The PDK used here is IHP SG13G2 with a modified .lib file: the timing, capacitance and power values were changed, while the .lef, .gds and wire RC files are unchanged. All results below are for the modified .lib, and differ from what the original PDK gives.

$ cat config.mk
export PLATFORM = ihp-sg13g2
export DESIGN_NAME = in_arb_flat
export DESIGN_NICKNAME = d
export VERILOG_FILES = /design/src/rtl/in_arb_if.sv /design/src/rtl/in_arb.sv /design/src/flat_wrapper.sv
export SDC_FILE = /design/constraint.sdc
export NUM_CORES = 1
export LEC_CHECK = 0
export BUFFER_PORTS_ARGS = -buffer_cell sg13g2_buf_2
export CORE_AREA = 18 18 81 84
export CTS_BUF_LIST = sg13g2_buf_4
export DETAILED_ROUTE_END_ITERATION = 12
export DIE_AREA = 0 0 99 102
export LIB_FILES = /design/modified/sg13g2_stdcell_typ_1p20V_25C.lib
export PLACE_DENSITY = 0.59
export SLEW_MARGIN = 10
export SYNTH_ARGS = -nofsm -noshare
export SYNTH_HDL_FRONTEND = slang
export SYNTH_SLANG_ARGS = --single-unit
$ cat constraint.sdc
create_clock -name clk_i -period 4.05 [get_ports clk_i]
set_input_delay 0.2025 -clock clk_i [delete_from_list [all_inputs] [get_ports clk_i]]
set_output_delay 0.2025 -clock clk_i [all_outputs]
set_load 0.05 [all_outputs]
$ cat src/rtl/in_arb_if.sv
// rtl/in_arb_if.sv - byte stream bundle between requesters A/B, the arbiter and the IN channel
interface in_arb_if;
  logic [7:0] a_data_i;
  logic       a_valid_i;
  logic       a_ready_o;
  logic [7:0] b_data_i;
  logic       b_valid_i;
  logic       b_ready_o;
  logic [7:0] in_data_o;
  logic       in_valid_o;
  logic       in_ready_i;
  logic [1:0] grant_o;

  modport slave (
    input  a_data_i, a_valid_i, b_data_i, b_valid_i, in_ready_i,
    output a_ready_o, b_ready_o, in_data_o, in_valid_o, grant_o
  );

  modport master (
    output a_data_i, a_valid_i, b_data_i, b_valid_i, in_ready_i,
    input  a_ready_o, b_ready_o, in_data_o, in_valid_o, grant_o
  );
endinterface

$ cat src/rtl/in_arb.sv
// rtl/in_arb.sv - round-robin burst arbiter of two byte requesters onto one IN channel
module in_arb #(
  parameter int BURST_LEN = 8
) (
  input  logic    clk_i,
  input  logic    rst_i,
  in_arb_if.slave bus
);

  typedef enum logic [1:0] {IDLE, GNT_A, GNT_B} state_t;

  localparam logic [7:0] LAST_CNT = 8'(BURST_LEN - 1);

  state_t     state, state_nxt;
  logic [7:0] cnt, cnt_nxt;
  logic       last_b, last_b_nxt;
  logic       xfer;

  always_ff @(posedge clk_i or posedge rst_i) begin
    if (rst_i) begin
      state  <= IDLE;
      cnt    <= 8'h00;
      last_b <= 1'b1;
    end else begin
      state  <= state_nxt;
      cnt    <= cnt_nxt;
      last_b <= last_b_nxt;
    end
  end

  // Data path is a pure mux on the owner; only the grant decision is registered.
  always_comb begin
    state_nxt     = state;
    cnt_nxt       = cnt;
    last_b_nxt    = last_b;
    xfer          = 1'b0;
    bus.grant_o   = 2'b00;
    bus.in_data_o = 8'h00;
    bus.in_valid_o = 1'b0;
    bus.a_ready_o = 1'b0;
    bus.b_ready_o = 1'b0;

    case (state)
      IDLE: begin
        cnt_nxt = 8'h00;
        if (bus.a_valid_i && (!bus.b_valid_i || last_b))
          state_nxt = GNT_A;
        else if (bus.b_valid_i)
          state_nxt = GNT_B;
      end

      GNT_A: begin
        bus.grant_o    = 2'b01;
        bus.in_data_o  = bus.a_data_i;
        bus.in_valid_o = bus.a_valid_i;
        bus.a_ready_o  = bus.in_ready_i;
        xfer           = bus.a_valid_i & bus.in_ready_i;
        if (!bus.a_valid_i) begin
          state_nxt  = IDLE;
          last_b_nxt = 1'b0;
        end else if (xfer) begin
          cnt_nxt = cnt + 8'd1;
          if (cnt == LAST_CNT) begin
            state_nxt  = IDLE;
            last_b_nxt = 1'b0;
          end
        end
      end

      GNT_B: begin
        bus.grant_o    = 2'b10;
        bus.in_data_o  = bus.b_data_i;
        bus.in_valid_o = bus.b_valid_i;
        bus.b_ready_o  = bus.in_ready_i;
        xfer           = bus.b_valid_i & bus.in_ready_i;
        if (!bus.b_valid_i) begin
          state_nxt  = IDLE;
          last_b_nxt = 1'b1;
        end else if (xfer) begin
          cnt_nxt = cnt + 8'd1;
          if (cnt == LAST_CNT) begin
            state_nxt  = IDLE;
            last_b_nxt = 1'b1;
          end
        end
      end

      default: state_nxt = IDLE;
    endcase
  end

endmodule

$ cat src/flat_wrapper.sv
// flat-port wrapper written by rule: the top's interface ports become plain ports
module in_arb_flat 
#(
  parameter int BURST_LEN = 8
)
  (clk_i, rst_i, bus_a_data_i, bus_a_valid_i, bus_b_data_i, bus_b_valid_i, bus_in_ready_i, bus_a_ready_o, bus_b_ready_o, bus_in_data_o, bus_in_valid_o, bus_grant_o);
  in_arb_if bus_i ();
  input  logic clk_i;
  input  logic rst_i;
  input wire logic [$bits(bus_i.a_data_i)-1:0] bus_a_data_i;
  input wire logic [$bits(bus_i.a_valid_i)-1:0] bus_a_valid_i;
  input wire logic [$bits(bus_i.b_data_i)-1:0] bus_b_data_i;
  input wire logic [$bits(bus_i.b_valid_i)-1:0] bus_b_valid_i;
  input wire logic [$bits(bus_i.in_ready_i)-1:0] bus_in_ready_i;
  output wire logic [$bits(bus_i.a_ready_o)-1:0] bus_a_ready_o;
  output wire logic [$bits(bus_i.b_ready_o)-1:0] bus_b_ready_o;
  output wire logic [$bits(bus_i.in_data_o)-1:0] bus_in_data_o;
  output wire logic [$bits(bus_i.in_valid_o)-1:0] bus_in_valid_o;
  output wire logic [$bits(bus_i.grant_o)-1:0] bus_grant_o;
  assign bus_i.a_data_i = bus_a_data_i;
  assign bus_i.a_valid_i = bus_a_valid_i;
  assign bus_i.b_data_i = bus_b_data_i;
  assign bus_i.b_valid_i = bus_b_valid_i;
  assign bus_i.in_ready_i = bus_in_ready_i;
  assign bus_a_ready_o = bus_i.a_ready_o;
  assign bus_b_ready_o = bus_i.b_ready_o;
  assign bus_in_data_o = bus_i.in_data_o;
  assign bus_in_valid_o = bus_i.in_valid_o;
  assign bus_grant_o = bus_i.grant_o;
  in_arb #(.BURST_LEN(BURST_LEN)) u_core (.clk_i(clk_i), .rst_i(rst_i), .bus(bus_i));
endmodule
$ cat ihp-sg13g2_excerpts/config.mk
# From ihp-sg13g2/config.mk (excerpt)
# A value set with ?= is a default, which the design's own settings replace.
export DONT_USE_CELLS += \
sg13g2_lgcp_1 \
sg13g2_sighold \
sg13g2_slgcp_1 \
sg13g2_dfrbp_2
export IO_PLACER_V ?= Metal2
export IO_PLACER_H ?= Metal3
export MIN_ROUTING_LAYER    ?= Metal2
export MAX_ROUTING_LAYER    ?= Metal5
$ cat ihp-sg13g2_excerpts/tech.lef
# From ihp-sg13g2/lef/sg13g2_tech.lef (excerpt)
LAYER Metal1
  TYPE ROUTING ;
  DIRECTION HORIZONTAL ;
  PITCH 0.42 ;
  WIDTH 0.16 ;
END Metal1
LAYER Metal2
  TYPE ROUTING ;
  DIRECTION VERTICAL ;
  PITCH 0.48 ;
  WIDTH 0.20 ;
END Metal2
LAYER Metal3
  TYPE ROUTING ;
  DIRECTION HORIZONTAL ;
  PITCH 0.42 ;
  WIDTH 0.20 ;
END Metal3
LAYER Metal4
  TYPE ROUTING ;
  DIRECTION VERTICAL ;
  PITCH 0.48 ;
  WIDTH 0.20 ;
END Metal4
LAYER Metal5
  TYPE ROUTING ;
  DIRECTION HORIZONTAL ;
  PITCH 0.42 ;
  WIDTH 0.20 ;
END Metal5
# From ihp-sg13g2/lef/sg13g2_stdcell.lef (excerpt)
SITE CoreSite
  CLASS CORE ;
  SIZE 0.48 BY 3.78 ;
END CoreSite
$ cat ihp-sg13g2_excerpts/setRC.tcl
# From ihp-sg13g2/setRC.tcl (excerpt)
# kohm/um and pF/um, for estimates until the routed wires are extracted.
set_layer_rc -layer Metal2 -resistance 2.53519E-03 -capacitance 1.69121E-04
set_layer_rc -layer Metal3 -resistance 1.54329E-03 -capacitance 1.82832E-04
set_layer_rc -layer Metal4 -resistance 6.31424E-04 -capacitance 1.66454E-04
set_layer_rc -layer Metal5 -resistance 6.84051E-04 -capacitance 8.57431E-05
set_wire_rc -signal -resistance 2.07259E-03 -capacitance 1.73072E-04
set_wire_rc -clock -resistance 2.48603E-03 -capacitance 1.44812E-04
$ cat ihp-sg13g2_excerpts/modified/cells.lib
/* modified .lib (not the original values) */
/* An excerpt, not the whole library; the values are the modified ones that the flow read. It holds,
   for a selection of cell families, the type with the most total area after synthesis of the first
   run. Some cells of the worst setup path after synthesis of the first run are included. Some of
   that path's arcs have their delay table, with only the index points near the path's slews and
   loads. Of an arc's conditions, only those that set its delay on the path are kept. Further tables
   are examples, with their first few index points only. Everything else is left out. */
/* /design/modified/sg13g2_stdcell_typ_1p20V_25C.lib (modified) */
library (sg13g2_stdcell_typ_1p20V_25C) {
  delay_model : table_lookup;
  capacitive_load_unit (1,pf);
  leakage_power_unit : "1pW";
  time_unit : "1ns";
  voltage_unit : "1V";
  nom_voltage : 1.2;
  power_lut_template (POWER_7x7ds1) {
    variable_1 : input_transition_time;
    variable_2 : total_output_net_capacitance;
  }
  lu_table_template (TIMING_DELAY_7x7ds1) {
    variable_1 : input_net_transition;
    variable_2 : total_output_net_capacitance;
  }
  power_lut_template (passive_POWER_7x1ds1) {
    variable_1 : input_transition_time;
  }
  cell (sg13g2_a21oi_1) {
    area : 9.072;
    pin (Y) {
      direction : "output";
      function : "!((A1*A2)+B1)";
      timing () {
        related_pin : "A2";
        timing_sense : negative_unate;
        timing_type : combinational;
        cell_rise (TIMING_DELAY_7x7ds1) {
          index_1 ("0.0186, 0.0966");
          index_2 ("0.001, 0.0234, 0.039");
          values ( \
            "0.0763742, 0.259167, 0.384749", \
            "0.115543, 0.305295, 0.431074" \
          );
        }
      }
    }
    pin (A1) {
      direction : "input";
      capacitance : 0.00289336;
    }
    pin (A2) {
      direction : "input";
      capacitance : 0.00292751;
    }
    pin (B1) {
      direction : "input";
      capacitance : 0.00276316;
    }
  }
  cell (sg13g2_a22oi_1) {
    area : 10.8486;
    cell_leakage_power : 127.756;
    pin (Y) {
      direction : "output";
      function : "!((A1*A2)+(B1*B2))";
      internal_power () {
        related_pin : "B2";
        rise_power (POWER_7x7ds1) {
          index_1 ("0.0186, 0.0966");
          index_2 ("0.001, 0.0234, 0.039");
          values ( \
            "0.00369023, 0.00403869, 0.00402187", \
            "0.0033126, 0.00371623, 0.00380239" \
          );
        }
      }
    }
    pin (A1) {
      direction : "input";
      capacitance : 0.00297947;
    }
    pin (A2) {
      direction : "input";
      capacitance : 0.00297186;
    }
    pin (B1) {
      direction : "input";
      capacitance : 0.00291636;
    }
    pin (B2) {
      direction : "input";
      capacitance : 0.00289477;
    }
  }
  cell (sg13g2_and2_1) {
    area : 9.072;
    cell_leakage_power : 123.849;
    pin (X) {
      direction : "output";
      function : "(A*B)";
    }
    pin (A) {
      direction : "input";
      capacitance : 0.00289852;
    }
    pin (B) {
      direction : "input";
      capacitance : 0.00289118;
    }
  }
  cell (sg13g2_and3_1) {
    area : 12.7008;
    pin (X) {
      direction : "output";
      function : "(A*B*C)";
      timing () {
        related_pin : "B";
        timing_sense : positive_unate;
        timing_type : combinational;
        cell_rise (TIMING_DELAY_7x7ds1) {
          index_1 ("0.0966, 0.174");
          index_2 ("0.001, 0.0234");
          values ( \
            "0.142759, 0.226566", \
            "0.167812, 0.25345" \
          );
        }
      }
    }
    pin (A) {
      direction : "input";
      capacitance : 0.00289072;
    }
    pin (B) {
      direction : "input";
      capacitance : 0.00286643;
    }
    pin (C) {
      direction : "input";
      capacitance : 0.00287563;
    }
  }
  cell (sg13g2_buf_1) {
    area : 7.2576;
    cell_leakage_power : 123.555;
    pin (X) {
      direction : "output";
      function : "A";
      timing () {
        related_pin : "A";
        timing_sense : positive_unate;
        timing_type : combinational;
        cell_rise (TIMING_DELAY_7x7ds1) {
          index_1 ("0.0186, 0.0966, 0.174");
          index_2 ("0.001, 0.0234");
          values ( \
            "0.0462218, 0.107243", \
            "0.0771661, 0.138782", \
            "0.0965228, 0.158824" \
          );
        }
      }
    }
    pin (A) {
      direction : "input";
      capacitance : 0.00228602;
    }
  }
  cell (sg13g2_dfrbpq_1) {
    area : 48.9888;
    cell_leakage_power : 413.518;
    pin (Q) {
      direction : "output";
      function : "IQ";
      timing () {
        related_pin : "CLK";
        timing_sense : non_unate;
        timing_type : rising_edge;
        cell_rise (TIMING_DELAY_7x7ds1) {
          index_1 ("0.0186, 0.0966");
          index_2 ("0.001, 0.0234, 0.039");
          values ( \
            "0.243847, 0.345627, 0.4132", \
            "0.302457, 0.405135, 0.472889" \
          );
        }
      }
    }
    pin (CLK) {
      direction : "input";
      capacitance : 0.00315744;
      internal_power () {
        rise_power (passive_POWER_7x1ds1) {
          index_1 ("0.0186, 0.0966, 0.174");
          values ( \
            "0.012041, 0.0116199, 0.0116487" \
          );
        }
      }
    }
    pin (D) {
      direction : "input";
      capacitance : 0.00161837;
    }
    pin (RESET_B) {
      direction : "input";
      capacitance : 0.00579879;
    }
    ff (IQ,IQN) {
      clear : "RESET_B'";
      clocked_on : "CLK";
      next_state : "D";
    }
  }
  cell (sg13g2_inv_1) {
    area : 5.4432;
    cell_leakage_power : 44.1022;
    pin (Y) {
      direction : "output";
      function : "!(A)";
      timing () {
        related_pin : "A";
        timing_sense : negative_unate;
        timing_type : combinational;
        cell_rise (TIMING_DELAY_7x7ds1) {
          index_1 ("0.0186, 0.0966, 0.174");
          index_2 ("0.001, 0.0234, 0.039");
          values ( \
            "0.0189195, 0.0781051, 0.117886", \
            "0.0366467, 0.117189, 0.158555", \
            "0.0455026, 0.148148, 0.194338" \
          );
        }
      }
    }
    pin (A) {
      direction : "input";
      capacitance : 0.00381371;
    }
  }
  cell (sg13g2_mux2_2) {
    area : 19.9584;
    cell_leakage_power : 309.292;
    pin (X) {
      direction : "output";
      function : "(!S*A0)+(S*A1)";
      timing () {
        related_pin : "A0";
        timing_sense : positive_unate;
        timing_type : combinational;
        cell_rise (TIMING_DELAY_7x7ds1) {
          index_1 ("0.0186, 0.0966");
          index_2 ("0.001, 0.0468");
          values ( \
            "0.107114, 0.199637", \
            "0.15195, 0.245006" \
          );
        }
      }
    }
    pin (A0) {
      direction : "input";
      capacitance : 0.00388091;
    }
    pin (A1) {
      direction : "input";
      capacitance : 0.00402538;
    }
    pin (S) {
      direction : "input";
      capacitance : 0.00705905;
    }
  }
  cell (sg13g2_nand3_1) {
    area : 9.072;
    cell_leakage_power : 93.2877;
    pin (Y) {
      direction : "output";
      function : "!(A*B*C)";
      timing () {
        related_pin : "A";
        timing_sense : negative_unate;
        timing_type : combinational;
        cell_rise (TIMING_DELAY_7x7ds1) {
          index_1 ("0.0186, 0.0966, 0.174");
          index_2 ("0.001, 0.0234, 0.039");
          values ( \
            "0.0327918, 0.114416, 0.169761", \
            "0.0630966, 0.169431, 0.226556", \
            "0.0781344, 0.213149, 0.276858" \
          );
        }
      }
    }
    pin (A) {
      direction : "input";
      capacitance : 0.00423326;
    }
    pin (B) {
      direction : "input";
      capacitance : 0.00442395;
    }
    pin (C) {
      direction : "input";
      capacitance : 0.00437938;
    }
  }
  cell (sg13g2_nor2_1) {
    area : 7.2576;
    cell_leakage_power : 73.8019;
    pin (Y) {
      direction : "output";
      function : "!(A+B)";
      timing () {
        related_pin : "A";
        timing_sense : negative_unate;
        timing_type : combinational;
        cell_rise (TIMING_DELAY_7x7ds1) {
          index_1 ("0.0186, 0.0966");
          index_2 ("0.001, 0.0234, 0.039");
          values ( \
            "0.039431, 0.162542, 0.246934", \
            "0.061674, 0.191798, 0.276474" \
          );
        }
      }
    }
    pin (A) {
      direction : "input";
      capacitance : 0.00322312;
    }
    pin (B) {
      direction : "input";
      capacitance : 0.0030942;
    }
  }
  cell (sg13g2_o21ai_1) {
    area : 9.072;
    cell_leakage_power : 125.374;
    pin (Y) {
      direction : "output";
      function : "!((A1+A2)*B1)";
      timing () {
        related_pin : "B1";
        timing_sense : negative_unate;
        timing_type : combinational;
        when : "(!A1 * A2)";
        cell_fall (TIMING_DELAY_7x7ds1) {
          index_1 ("0.0186, 0.0966");
          index_2 ("0.001, 0.0234, 0.039");
          values ( \
            "0.0332804, 0.136709, 0.206757", \
            "0.0559374, 0.179746, 0.250848" \
          );
        }
      }
      internal_power () {
        related_pin : "B1";
        rise_power (POWER_7x7ds1) {
          index_1 ("0.0186, 0.0966, 0.174");
          index_2 ("0.001, 0.0234");
          values ( \
            "0.00289992, 0.00377931", \
            "0.0026373, 0.00337515", \
            "0.0028912, 0.00312745" \
          );
        }
      }
    }
    pin (A1) {
      direction : "input";
      capacitance : 0.00445045;
    }
    pin (A2) {
      direction : "input";
      capacitance : 0.00440959;
    }
    pin (B1) {
      direction : "input";
      capacitance : 0.00423671;
    }
  }
  cell (sg13g2_or3_1) {
    area : 12.7008;
    cell_leakage_power : 99.9769;
    pin (X) {
      direction : "output";
      function : "(A+B+C)";
      timing () {
        related_pin : "C";
        timing_sense : positive_unate;
        timing_type : combinational;
        cell_fall (TIMING_DELAY_7x7ds1) {
          index_1 ("0.0966, 0.174, 0.3294");
          index_2 ("0.001, 0.0234, 0.039");
          values ( \
            "0.187936, 0.288179, 0.338859", \
            "0.218605, 0.320587, 0.371895", \
            "0.265183, 0.370084, 0.421484" \
          );
        }
      }
    }
    pin (A) {
      direction : "input";
      capacitance : 0.00326873;
    }
    pin (B) {
      direction : "input";
      capacitance : 0.00318481;
    }
    pin (C) {
      direction : "input";
      capacitance : 0.00302788;
    }
  }
  cell (sg13g2_xor2_1) {
    area : 14.5152;
    cell_leakage_power : 192.21;
    pin (X) {
      direction : "output";
      function : "(A^B)";
      timing () {
        related_pin : "A";
        timing_sense : non_unate;
        timing_type : combinational;
        cell_rise (TIMING_DELAY_7x7ds1) {
          index_1 ("0.0186, 0.0966, 0.174");
          index_2 ("0.001, 0.0234");
          values ( \
            "0.0775186, 0.25168", \
            "0.115288, 0.295372", \
            "0.138402, 0.332152" \
          );
        }
      }
    }
    pin (A) {
      direction : "input";
      capacitance : 0.00792847;
    }
    pin (B) {
      direction : "input";
      capacitance : 0.00708714;
    }
  }
}
The following results are with the modified .lib, not the original.
Word level (Yosys, flattened, before mapping)
Cells that the tools add are included.

Input bits: 21. Bits in registers: 11. Word-level logic and storage cells: 52.

Eq/ne operators: 12. Add/sub/neg operators: 1. Reduce and logical (&&, ||, !) cells: 9. Mux-type cells: 25. Bitwise gates (word level): 2.

Operators with widths (number): 8-bit 2-to-1 mux (4); 8-bit one-hot mux with 3 select lines (1); 8-bit one-hot mux with 2 select lines (1); 3-bit by 2-bit != test with 1-bit output (second input constant) (5); 2-bit 2-to-1 mux (7); 5-bit AND reduction (2); 8-bit by 1-bit adder with 8-bit output (second input constant) (1); 8-bit by 3-bit equality test with 1-bit output (second input constant) (1); 1-bit 2-to-1 mux (8); 2-bit one-hot mux with 3 select lines (1); 2-bit by 1-bit != test with 1-bit output (second input constant) (2); 2-bit != test (second input constant) (2); 1-bit one-hot mux with 2 select lines (2); 2-bit one-hot mux with 2 select lines (1); 3-bit AND reduction (1); 3-bit nonzero test (1); 1-bit AND (2); 2-bit by 1-bit equality test with 1-bit output (second input constant) (1); 2-bit equality test (second input constant) (1); 2-bit logical NOT (1); 2-bit nonzero test (1); 1-bit logical AND (1); 1-bit logical NOT (1); 1-bit logical OR (1).

Longest topological paths before layout
Gate-level depths: netlist of the first run.

Depth after elaboration: 5. Depth in mapped cells: 6. Mapped depth without buffers: 5.

Worst setup path before layout of the first run
No wires, ideal clock.

Path kind: flip-flop to flip-flop. Start point: reg u_core.cnt[0]. End point: reg u_core.cnt[6]. Cell stages (with the launch flop): 6. Data arrival time: 1.132 ns. Slack: 2.708 ns. Buffers on the path: 0. Library setup time: 0.209 ns. Path through: dfrbpq_1 and3_1 and3_1 o21ai_1 or3_1 a21oi_1.

Longest elaborated chain between the ends: 4.

RTL lines: from (decl) (RTL line in_arb.sv:15) `logic [7:0] cnt, cnt_nxt;`; from (signal assigned) (RTL line in_arb.sv:26) `cnt <= cnt_nxt;`; 8-bit by 1-bit adder with 8-bit output * (RTL line in_arb.sv:62, in_arb.sv:80); 8-bit 2-to-1 mux, on equally long branches (RTL line in_arb.sv:79, in_arb.sv:61); 8-bit 2-to-1 mux, on equally long branches (RTL line in_arb.sv:76, in_arb.sv:58); 8-bit one-hot mux with 3 select lines * (RTL line in_arb.sv:43) `case (state)`.

Every way passes the cells marked *; elsewhere a longest branch is shown, timed or not. The select of a mux whose other input is x is not followed. A chain may end at the register's enable or synchronous reset.

Worst setup path in the final report of the first run
Start point: reg u_core.state[0]. End point: reg u_core.cnt[6].

Longest elaborated chain between the ends: 3.

RTL lines: from (decl) (RTL line in_arb.sv:14) `state_t state, state_nxt;`; from (signal assigned) (RTL line in_arb.sv:25) `state <= state_nxt;`; 2-bit equality test, or another cell as far along (RTL line in_arb.sv:43); 2-bit by 1-bit != test with 1-bit output (no line), or another cell as far along; 5-bit AND reduction (no line).

Parallel ways exist; a longest one is shown, timed or not.

Cells and area after synthesis of the first run, for the excerpt's cell types
Cells by type: dfrbpq_1 (number 11, total area 538.9 µm²); a22oi_1 (number 8, total area 86.8 µm²); o21ai_1 (number 9, total area 81.6 µm²); inv_1 (number 14, total area 76.2 µm²); nor2_1 (number 8, total area 58.1 µm²); xor2_1 (number 4, total area 58.1 µm²); a21oi_1 (number 6, total area 54.4 µm²); and2_1 (number 6, total area 54.4 µm²); and3_1 (number 4, total area 50.8 µm²); buf_1 (number 4, total area 29.0 µm²); nand3_1 (number 3, total area 27.2 µm²); or3_1 (number 2, total area 25.4 µm²); mux2_2 (number 1, total area 20.0 µm²); types not in the excerpt (11) (number 21, total area 230.4 µm²); all cells (number 101, total area 1391.3 µm²).

Worst setup path after synthesis of the first run, arc by arc
No wires, ideal clock.

Path kind: flip-flop to flip-flop. Clock arrival at the launching flip-flop: 0.0000 ns.

Arcs: dfrbpq_1 (pins CLK to Q, edge in and out rise to rise, input transition 0.0000 ns, load 0.0205 pF, arc delay 0.3181 ns); and3_1 (pins B to X, edge in and out rise to rise, input transition 0.1433 ns, load 0.0131 pF, arc delay 0.2038 ns); and3_1 (pins C to X, edge in and out rise to rise, input transition 0.0793 ns, load 0.0044 pF, arc delay 0.1506 ns); o21ai_1 (pins B1 to Y, edge in and out rise to fall, input transition 0.0436 ns, load 0.0211 pF, arc delay 0.1394 ns); or3_1 (pins C to X, edge in and out fall to fall, input transition 0.1662 ns, load 0.0029 pF, arc delay 0.2241 ns); a21oi_1 (pins A2 to Y, edge in and out fall to rise, input transition 0.0486 ns, load 0.0016 pF, arc delay 0.0964 ns).

Data arrival time: 1.1325 ns. Required time: 3.8410 ns. Slack: 2.7085 ns.

The following results are with the modified .lib, not the original.
==> results.cfg, run 1 <==
[run_status]
status = finished clean

[place]
gp_congestion = 0.4534
place_hpwl_um = 2460
dp.cells = 133
port_buffers = 33

[sta]
period_needed_ns = 1.554
fin_tns_setup_ns = 0
fin_skew_ns = 0.003919
slew_viol_final = 0
finalHoldViolations = 0
period_share = 0.3837
setup_violations = 0
slew_headroom = 0.8734
worst_slew_pin_slew_ns = 0.3175
timing.fmax_mhz = 643.4
drv_fanout = 0
rsz0062_at_grt = no

[worst_setup_path]
arrival_ns = 1.50
crit_required_ns = 4.00
critical_path.top_delay_family = compound AO/OA/AOI/OAI gates
start_kind = flop
critical_path_class = reg -> reg
path_cells = buf_1 > a21oi_2 > o21ai_1 > or3_1 > a21oi_1
critPathCaptureType = flop
path_buf_inv = 1
cp_slowest_cell = dfrbpq_1
cp_max_fo = 8
slowest_delay_ns = 0.37

[finish]
area_delta_synth_final_pct = 23.47
antenna-diode-count = 0
layout.cells.non_filler = 137
drive_gt1_frac = 0.2920
postLayoutCoreUtil = 0.4285
nets = 159
multi_input_area_um2 = 718.5
n_fill_cell = 262
seq_area_um2 = 538.9

[clock_tree]
ctsHoldBuffers = 0
clkSlewWorstSetupHoldPaths_ns = 0.04
ctsResizeCount = 0
clockBufferDepth = 2
htreeDepth = 1
clk_latency_ns = 0.16
cts_tree = done
clock-sinks = 11
post-cts-setup-buffers = 0
cts_buffers = 3
clock-root-buffer = buf_4

[die]
core_region_area_um2 = 4010
rows = 17
start_util = 0.3471
dieArea_um2 = 10100
fp.dieW_um = 99
pin_count = 34
n_tap_cell = 0
die_h_um = 102

[detailed_routing]
drt_iter0_drc = 56
drt-pass1-iter-count = 4
drcViolationCount = 0
avgViaCountPerCell = 5.591
via_count = 766
wl_um = 3015
drtAntennaViolNets = 0
wl_per_cell_um = 22.01

[global_route]
antenna_found_initial = 0
grt_pass1_vias = 759
grt_pass1_wl_um = 4629
grt_max_degree = 9
grt-ovfl-total = 0
grt_use_total = 0.04161

[power_and_ir_drop]
vdd_ir_drop_max_mv = 1.827
power.leakage_nw = 167.9
p_per_area_nw_per_um2 = 330.2

[logic_synthesis]
yosys_register_bits = 11
syn-cell-area_um2 = 1392
yosys_warnings = 1
ys_seq_area_frac = 0.3873
netlist_instances = 101
synth_nets = 122
synth_cell_types = 24
syn_avg_cell_area_um2 = 13.78

[hold_path]
min_path_type = in -> reg

[job]
drv_cap = 0
-- flip-flops by register name (all words and copies together) (netlist names) --
name           cells
u_core.cnt         8
u_core.state       2
u_core.last_b      1
-- power breakdown --
part	switching, mW	internal (mW)	total [mW]
Sequential	0.0187	0.196	0.215
Clock	0.0255	0.0526	0.0782
Combinational	0.159	0.115	0.275
-- cell usage after synthesis --
| library cell | instances | area (um^2) |
|---|---|---|
| buf_4 | 2 | 29.03 |
| or3_1 | 2 | 25.40 |
| nor3_1 | 3 | 27.22 |
| mux2_2 | 1 | 19.96 |
| nand2_2 | 1 | 10.89 |
| buf_1 | 4 | 29.03 |
| nand2_1 | 3 | 21.77 |
| inv_1 | 14 | 76.20 |
| nand3_1 | 3 | 27.22 |
| a21o_1 | 2 | 25.40 |
| a21oi_2 | 1 | 14.52 |
| and2_1 | 6 | 54.43 |
| xor2_1 | 4 | 58.06 |
| a21oi_1 | 6 | 54.43 |
| nor2b_2 | 1 | 12.70 |
| nor2b_1 | 3 | 27.22 |
| dfrbpq_1 | 11 | 538.9 |
| nor2_1 | 8 | 58.06 |
| xnor2_1 | 1 | 14.52 |
| and3_1 | 4 | 50.80 |
| nand2b_1 | 2 | 18.14 |
| o21ai_1 | 9 | 81.65 |
| a221oi_1 | 2 | 29.03 |
| a22oi_1 | 8 | 86.79 |
-- worst paths after layout --
check	start	end	slack, ns	cells after the start
worst max-delay path	u_core.state[0]	u_core.cnt[6]	2.50	5
worst min-delay path	bus_a_valid_i	u_core.state[0]	0.34	3
worst max register to register	u_core.state[0]	u_core.cnt[6]	2.50	5
worst min register to register	u_core.cnt[7]	u_core.cnt[7]	0.52	2
max in group asynchronous	rst_i	u_core.state[0]	3.37	3
min in group asynchronous	rst_i	u_core.cnt[5]	0.37	2
-- final cells by class --
type / instances / share of cell area
Sequential cell: 11 / 0.3136
Clock inverter: 1 / 0.003168
Inverter: 14 / 0.04435
Clock buffer: 3 / 0.02534
Multi-Input combinational cell: 70 / 0.4182
Timing Repair Buffer: 38 / 0.1954
-- layer usage --
metal,track usage,share of wire,up-vias,wire [um]
Metal5,0,0,-,0
Metal4,0,0.014,0,42
Metal3,0.06726,0.51,12,1540
Metal2,0.1025,0.47,334,1432
Metal1,-,-,420,-
-- worst register-to-register path: stages, from the launching register on --
cell	delay [ns]
dfrbpq_1	0.37
buf_1	0.20
a21oi_2	0.15
o21ai_1	0.34
or3_1	0.21
a21oi_1	0.09
-- layout by cell type (no fill, tap or decap) --
cell type,synthesis,routed
a22oi_1,8,8
nand2b_1,2,2
xnor2_1,1,1
buf_1,4,5
inv_1,14,15
dfrbpq_1,11,11
and2_1,6,6
buf_2,0,33
or3_1,2,2
nor2_1,8,8
xor2_1,4,4
nand2_2,1,1
nor2b_1,3,3
and3_1,4,4
nand2_1,3,3
a21oi_2,1,1
nor3_1,3,3
o21ai_1,9,9
a21o_1,2,2
buf_4,2,3
nand3_1,3,3
a221oi_1,2,2
a21oi_1,6,6
nor2b_2,1,1
mux2_2,1,1
-- per-stage QoR --
| stage | worst slack [ns] | power (mW) | area [um^2] | hold slack, ns |
|---|---|---|---|---|
| floorplan | 2.708 | 0.4065 | 1392 | 0.4053 |
| global placement | 2.570 | 0.4900 | 1669 | 0.4916 |
| detailed placement | 2.533 | 0.4912 | 1669 | 0.4901 |
| CTS | 2.488 | 0.5691 | 1718 | 0.3416 |
| global route | 2.365 | 0.5942 | 1718 | 0.3625 |
| finish | 2.496 | 0.5674 | 1718 | 0.3398 |
-- cells by family after synthesis --
family | count (synthesis) | share of synthesized area
simple gates | 36 | 0.2399
flops | 11 | 0.3873
xor+xnor | 5 | 0.05216
mux | 1 | 0.01434
buf+inv | 20 | 0.09650
compound gates | 28 | 0.2097
Note: power is estimated with default switching activity, not from simulation.
==> inputs of run 2 (changes only) <==
- PLACE_DENSITY: 0.59 -> 0.61
- clock period: 4.05 -> 1.3 ns (I/O delays scaled with it)
The following results are with the modified .lib, not the original.
==> run 2 against run 1 <==
Against the previous run:
- global-route usage increased by 0.23 points
- combinational power increased to 3.6 times the previous value
- count of clock-buffer cells in the layout unchanged
- clock power increased to 3.1 times the previous value
- non-clock buffer count increased by 12
- critical path type unchanged
- largest cell class unchanged
- highest routed layer unchanged
==> results.cfg, run 2 (synthesis results as in run 1) <==
[place]
gp_congestion = 0.4407
port_buffers = 33
place_hpwl_um = 2714
dp.cells = 142
post_dp_cell_area_um2 = 1740

[clock_tree]
cts_tree = done
cts_buffers = 3
clockBufferDepth = 2
ctsHoldBuffers = 0
clock-sinks = 11
clock-root-buffer = buf_4
htreeDepth = 1
clk_latency_ns = 0.16
clkSlewWorstSetupHoldPaths_ns = 0.04

[finish]
area_delta_synth_final_pct = 31.55
top_regs = u_core.cnt: 8 flops, u_core.state: 2 flops, u_core.last_b: 1 flops
mostFrequentLayoutCell = buf_2
drive_gt1_frac = 0.3557
antenna-diode-count = 0
layout.cells.non_filler = 149
nets = 171
max_flop_register = u_core.cnt
layout.cells.most_common_list = 37 x buf_2, 15 x inv_1, 13 x buf_1, 9 x o21ai_1, 8 x a22oi_1
n_fill_cell = 270
largest_reg_flops = 8
final_area_um2 = 1831

[power_and_ir_drop]
p_per_area_nw_per_um2 = 1031
power.leakage_nw = 159.2
vdd_ir_drop_max_mv = 7.768

[die]
die_h_um = 102
dieArea_um2 = 10100
start_util = 0.3471
rows = 17
pin_count = 34
core_region_area_um2 = 4010
fp.dieW_um = 99
n_tap_cell = 0

[run_status]
status = finished clean

[sta]
fin_skew_ns = 0.0009619
drv_fanout = 0
period_share = 0.9454
slew_headroom = 0.8939
finalHoldViolations = 0
slew_viol_final = 0
worst_slew_pin_slew_ns = 0.2660
whs_ns = 0.2182
period_needed_ns = 1.229
timing.fmax_mhz = 813.6
setup_violations = 0
fin_tns_setup_ns = 0
rsz0062_at_grt = yes

[hold_path]
min_path_type = in -> reg

[worst_setup_path]
crit_required_ns = 1.27
critical_path_class = reg -> reg
cp_max_fo = 4
critPathCaptureType = flop
arrival_ns = 1.20
start_kind = flop

[detailed_routing]
via_count = 819
wl_um = 3245
wl_per_cell_um = 21.78
drt_iter0_drc = 36
drt-pass1-iter-count = 4
drtAntennaViolNets = 0
avgViaCountPerCell = 5.497
drcViolationCount = 0

[global_route]
grt_use_total = 0.04391
grt_pass1_vias = 797
antenna_found_initial = 0
grt_max_degree = 9
grt_pass1_wl_um = 5032
grt-ovfl-total = 0

[job]
drv_cap = 0
[run 2: path summary, 6_finish.rpt]
check | startpoint | endpoint | slack, ns | depth (start not counted)
setup reg to reg | u_core.cnt[0] | u_core.last_b | 0.07 | 5
setup / recovery | u_core.cnt[0] | u_core.last_b | 0.07 | 5
min in group asynchronous | rst_i | u_core.cnt[7] | 0.30 | 2
hold / removal | bus_in_ready_i | u_core.cnt[0] | 0.22 | 3
max in group asynchronous | rst_i | u_core.cnt[2] | 0.76 | 3
hold reg to reg | u_core.cnt[7] | u_core.cnt[7] | 0.51 | 2
[run 2: area by class of cell]
cell class,count,area [um^2],area share
clock buffers,3,43.55,0.02379
clock inverters,1,5.443,0.002973
inverters,14,76.20,0.04163
multi-input cells,70,725.8,0.3964
flip-flops and latches,11,549.8,0.3003
repair buffers,50,430.0,0.2349
[run 2: what timing repair did]
item                       4_1_cts  5_1_grt
setup buffers                    0        3
resized for setup                3        7
gates cloned                     0        0
hold endpoints to repair         0        0
setup endpoints to repair        7       15
pin swaps                        0        4
[run 2: per-layer routing]
layer | vias to the layer above | share of wire | track usage | routed length [um]
Metal2 | 361 | 0.49 | 0.1058 | 1597
Metal5 | - | 0 | 0 | 0
Metal1 | 448 | - | - | -
Metal4 | 0 | 0.014 | 0 | 44
Metal3 | 10 | 0.49 | 0.07284 | 1603
[run 2: per-stage QoR]
| step | utilization | total power, mW | setup slack, ns |
|---|---|---|---|
| 3_3_place_gp | 0.4339 | 1.584 | 0.08637 |
| 6_report | 0.4566 | 1.887 | 0.07097 |
| 2_1_floorplan | - | 1.275 | -0.007548 |
| 3_5_place_dp | 0.4339 | 1.597 | 0.03223 |
| 5_1_grt | 0.4566 | 1.975 | -0.005102 |
| 4_1_cts | 0.4480 | 1.861 | 0.008751 |
[run 2: power breakdown]
| group | internal [mW] | total (mW) | switching [mW] |
|---|---|---|---|
| Clock | 0.164 | 0.246 | 0.0819 |
| Sequential | 0.621 | 0.662 | 0.0416 |
| Combinational | 0.442 | 0.979 | 0.537 |
[run 2: critical path: stages (launching register included)]
cell and delay (ns):
dfrbpq_2 0.29, and3_2 0.18, and3_1 0.18, nand2_1 0.13, a21o_1 0.20, nand3_1 0.06
==> inputs of run 3 (changes only) <==
- BUFFER_PORTS_ARGS: -buffer_cell sg13g2_buf_2 -> -buffer_cell sg13g2_buf_4
The following results are with the modified .lib, not the original.
==> run 3 against run 2 <==
Against the previous run:
- sequential share of layout area fell by 3.8 points
- highest routed layer unchanged
- largest cell class unchanged
- critical endpoint is now u_core.cnt[6]
- design area up 14%
- routed wire length up 6.1%
- sequential cell count did not move
- largest power group unchanged
- register-to-register slack worse by 0.05 ns
==> results.cfg, run 3 (synthesis results as in run 1) <==
[run_status]
status = finished clean

[power_and_ir_drop]
pwr-share-clk = 0.116
p_sw_mw = 0.6683
p_per_area_nw_per_um2 = 997.2
vdd_ir_drop_max_mv = 9.703
power.leakage_nw = 148.8
p_comb_frac = 0.564
seq_power_share = 0.321
p_int_mw = 1.407
p_sw_frac = 0.3220

[worst_setup_path]
cp_slowest_cell = dfrbpq_2
path_cells = and3_1 > and3_1 > o21ai_1 > buf_4 > buf_8 > o21ai_1 > a21oi_2
start_kind = flop
r2r_slack_ns = 0.02
arrival_ns = 1.22
slowest_delay_ns = 0.30
crit_path_start = u_core.cnt[0]
r2r-end = u_core.cnt[6]
critical_path_class = reg -> reg
worstReg2RegStart = u_core.cnt[0]
cp_max_fo = 4
critPathCaptureType = flop
crit_end = u_core.cnt[6]
r2r_cells = 7
crit_required_ns = 1.25

[finish]
layout.cells.most_common_list = 38 x buf_4, 18 x buf_1, 15 x inv_1, 9 x o21ai_1
area_delta_synth_final_pct = 49.54
largest_reg_flops = 8
max_flop_register = u_core.cnt
n_fill_cell = 251
drive_gt1_frac = 0.3247
antenna-diode-count = 0
nets = 176
top_regs = u_core.cnt: 8 flops, u_core.state: 2 flops, u_core.last_b: 1 flops
mostFrequentLayoutCell = buf_4

[hold_path]
min_path_type = in -> reg
hold_start = bus_in_ready_i

[sta]
drv_fanout = 0
timing.fmax_mhz = 783.1
worst_slew_pin_slew_ns = 0.2823
fin_skew_ns = 0.001315
layout_setup_ws_ns = 0.02299
finalHoldViolations = 0
setup_violations = 0
period_share = 0.9823
period_needed_ns = 1.277
slew_viol_final = 0
rsz0062_at_grt = yes
whs_ns = 0.1830
slew_headroom = 0.8874

[detailed_routing]
via_count = 872
drcViolationCount = 0
avgViaCountPerCell = 5.662
drt-pass1-iter-count = 4
wl_per_cell_um = 22.36
wl_um = 3444
drtAntennaViolNets = 0
drt_iter0_drc = 54

[clock_tree]
clock-sinks = 11
htreeDepth = 1
cts_tree = done
clockBufferDepth = 2
clkSlewWorstSetupHoldPaths_ns = 0.04
clk_latency_ns = 0.16
ctsHoldBuffers = 0
cts_buffers = 3
clock-root-buffer = buf_4

[die]
fp.dieW_um = 99
rows = 17
n_tap_cell = 0
dieArea_um2 = 10100
core_region_area_um2 = 4010
pin_count = 34
die_h_um = 102
start_util = 0.3471

[global_route]
grt_pass1_wl_um = 5349
grt_max_degree = 9
antenna_found_initial = 0
grt_use_total = 0.04725
grt-ovfl-total = 0
grt_pass1_vias = 852

[place]
pre_cts_ws_ns = 0.009632
gp_congestion = 0.4405
port_buffers = 33
place_hpwl_um = 2747

[job]
drv_cap = 0
[run 3: cell count changes in the layout (fill, tap and decap cells not counted), moves of 2 or more]
cell / delta
buf_1: +5
buf_2: -37
buf_4: +35
buf_8: +2
dfrbpq_1: +2
dfrbpq_2: -2
[run 3: critical path: cells and delay by family, from the launching register on]
kind / cells / cell delay, ns
simple gates: 2 / 0.30
flops: 1 / 0.30
compound gates: 3 / 0.30
buf+inv: 2 / 0.17
[run 3: area by class of cell]
type,instances,area (um^2),area share
Clock buffer,3,43.55,0.02092
Sequential cell,11,546.1,0.2624
Clock inverter,1,5.443,0.002616
Multi-Input combinational cell,70,723.9,0.3479
Inverter,14,76.20,0.03662
Timing Repair Buffer,55,685.8,0.3296
[run 3: worst min-delay path by stage]
stage | to | cells after the start
detailed placement | u_core.cnt[0] | 3
global route | u_core.cnt[0] | 3
finish | u_core.cnt[0] | 3
global placement | u_core.cnt[0] | 3
CTS | u_core.cnt[0] | 3
floorplan | u_core.state[0] | 2
[run 3: metrics by stage]
stage	total power [mW]	util	setup TNS (ns)	cells	area [um^2]
final	2.075	0.5190	0	154	2081
after global routing	2.174	0.5190	-0.08555	154	2081
after CTS	2.027	0.5045	0	150	2023
after detailed placement	1.768	0.4864	0	144	1950
after global placement	1.761	0.4864	0	144	1950
after floorplan	1.275	-	-0.007548	101	1397
[run 3: routing by layer]
metal	wire [um]	global-route usage	part of all wire
Metal4	110	0	0.032
Metal5	0	0	0
Metal2	1631	0.1142	0.47
Metal3	1702	0.07804	0.49
[run 3: power groups by stage]
stage | clock network [mW] | logic, mW | registers [mW]
after floorplan | 0 | 0.607 | 0.669
after global placement | 0 | 1.09 | 0.672
after detailed placement | 0 | 1.09 | 0.674
after CTS | 0.246 | 1.12 | 0.664
after global routing | 0.258 | 1.25 | 0.670
final | 0.240 | 1.17 | 0.665
[run 3: repair_timing]
action	in CTS	in global routing
endpoints found under the setup margin	8	12
setup buffers	2	4
pin swaps	0	4
resized for setup	1	6
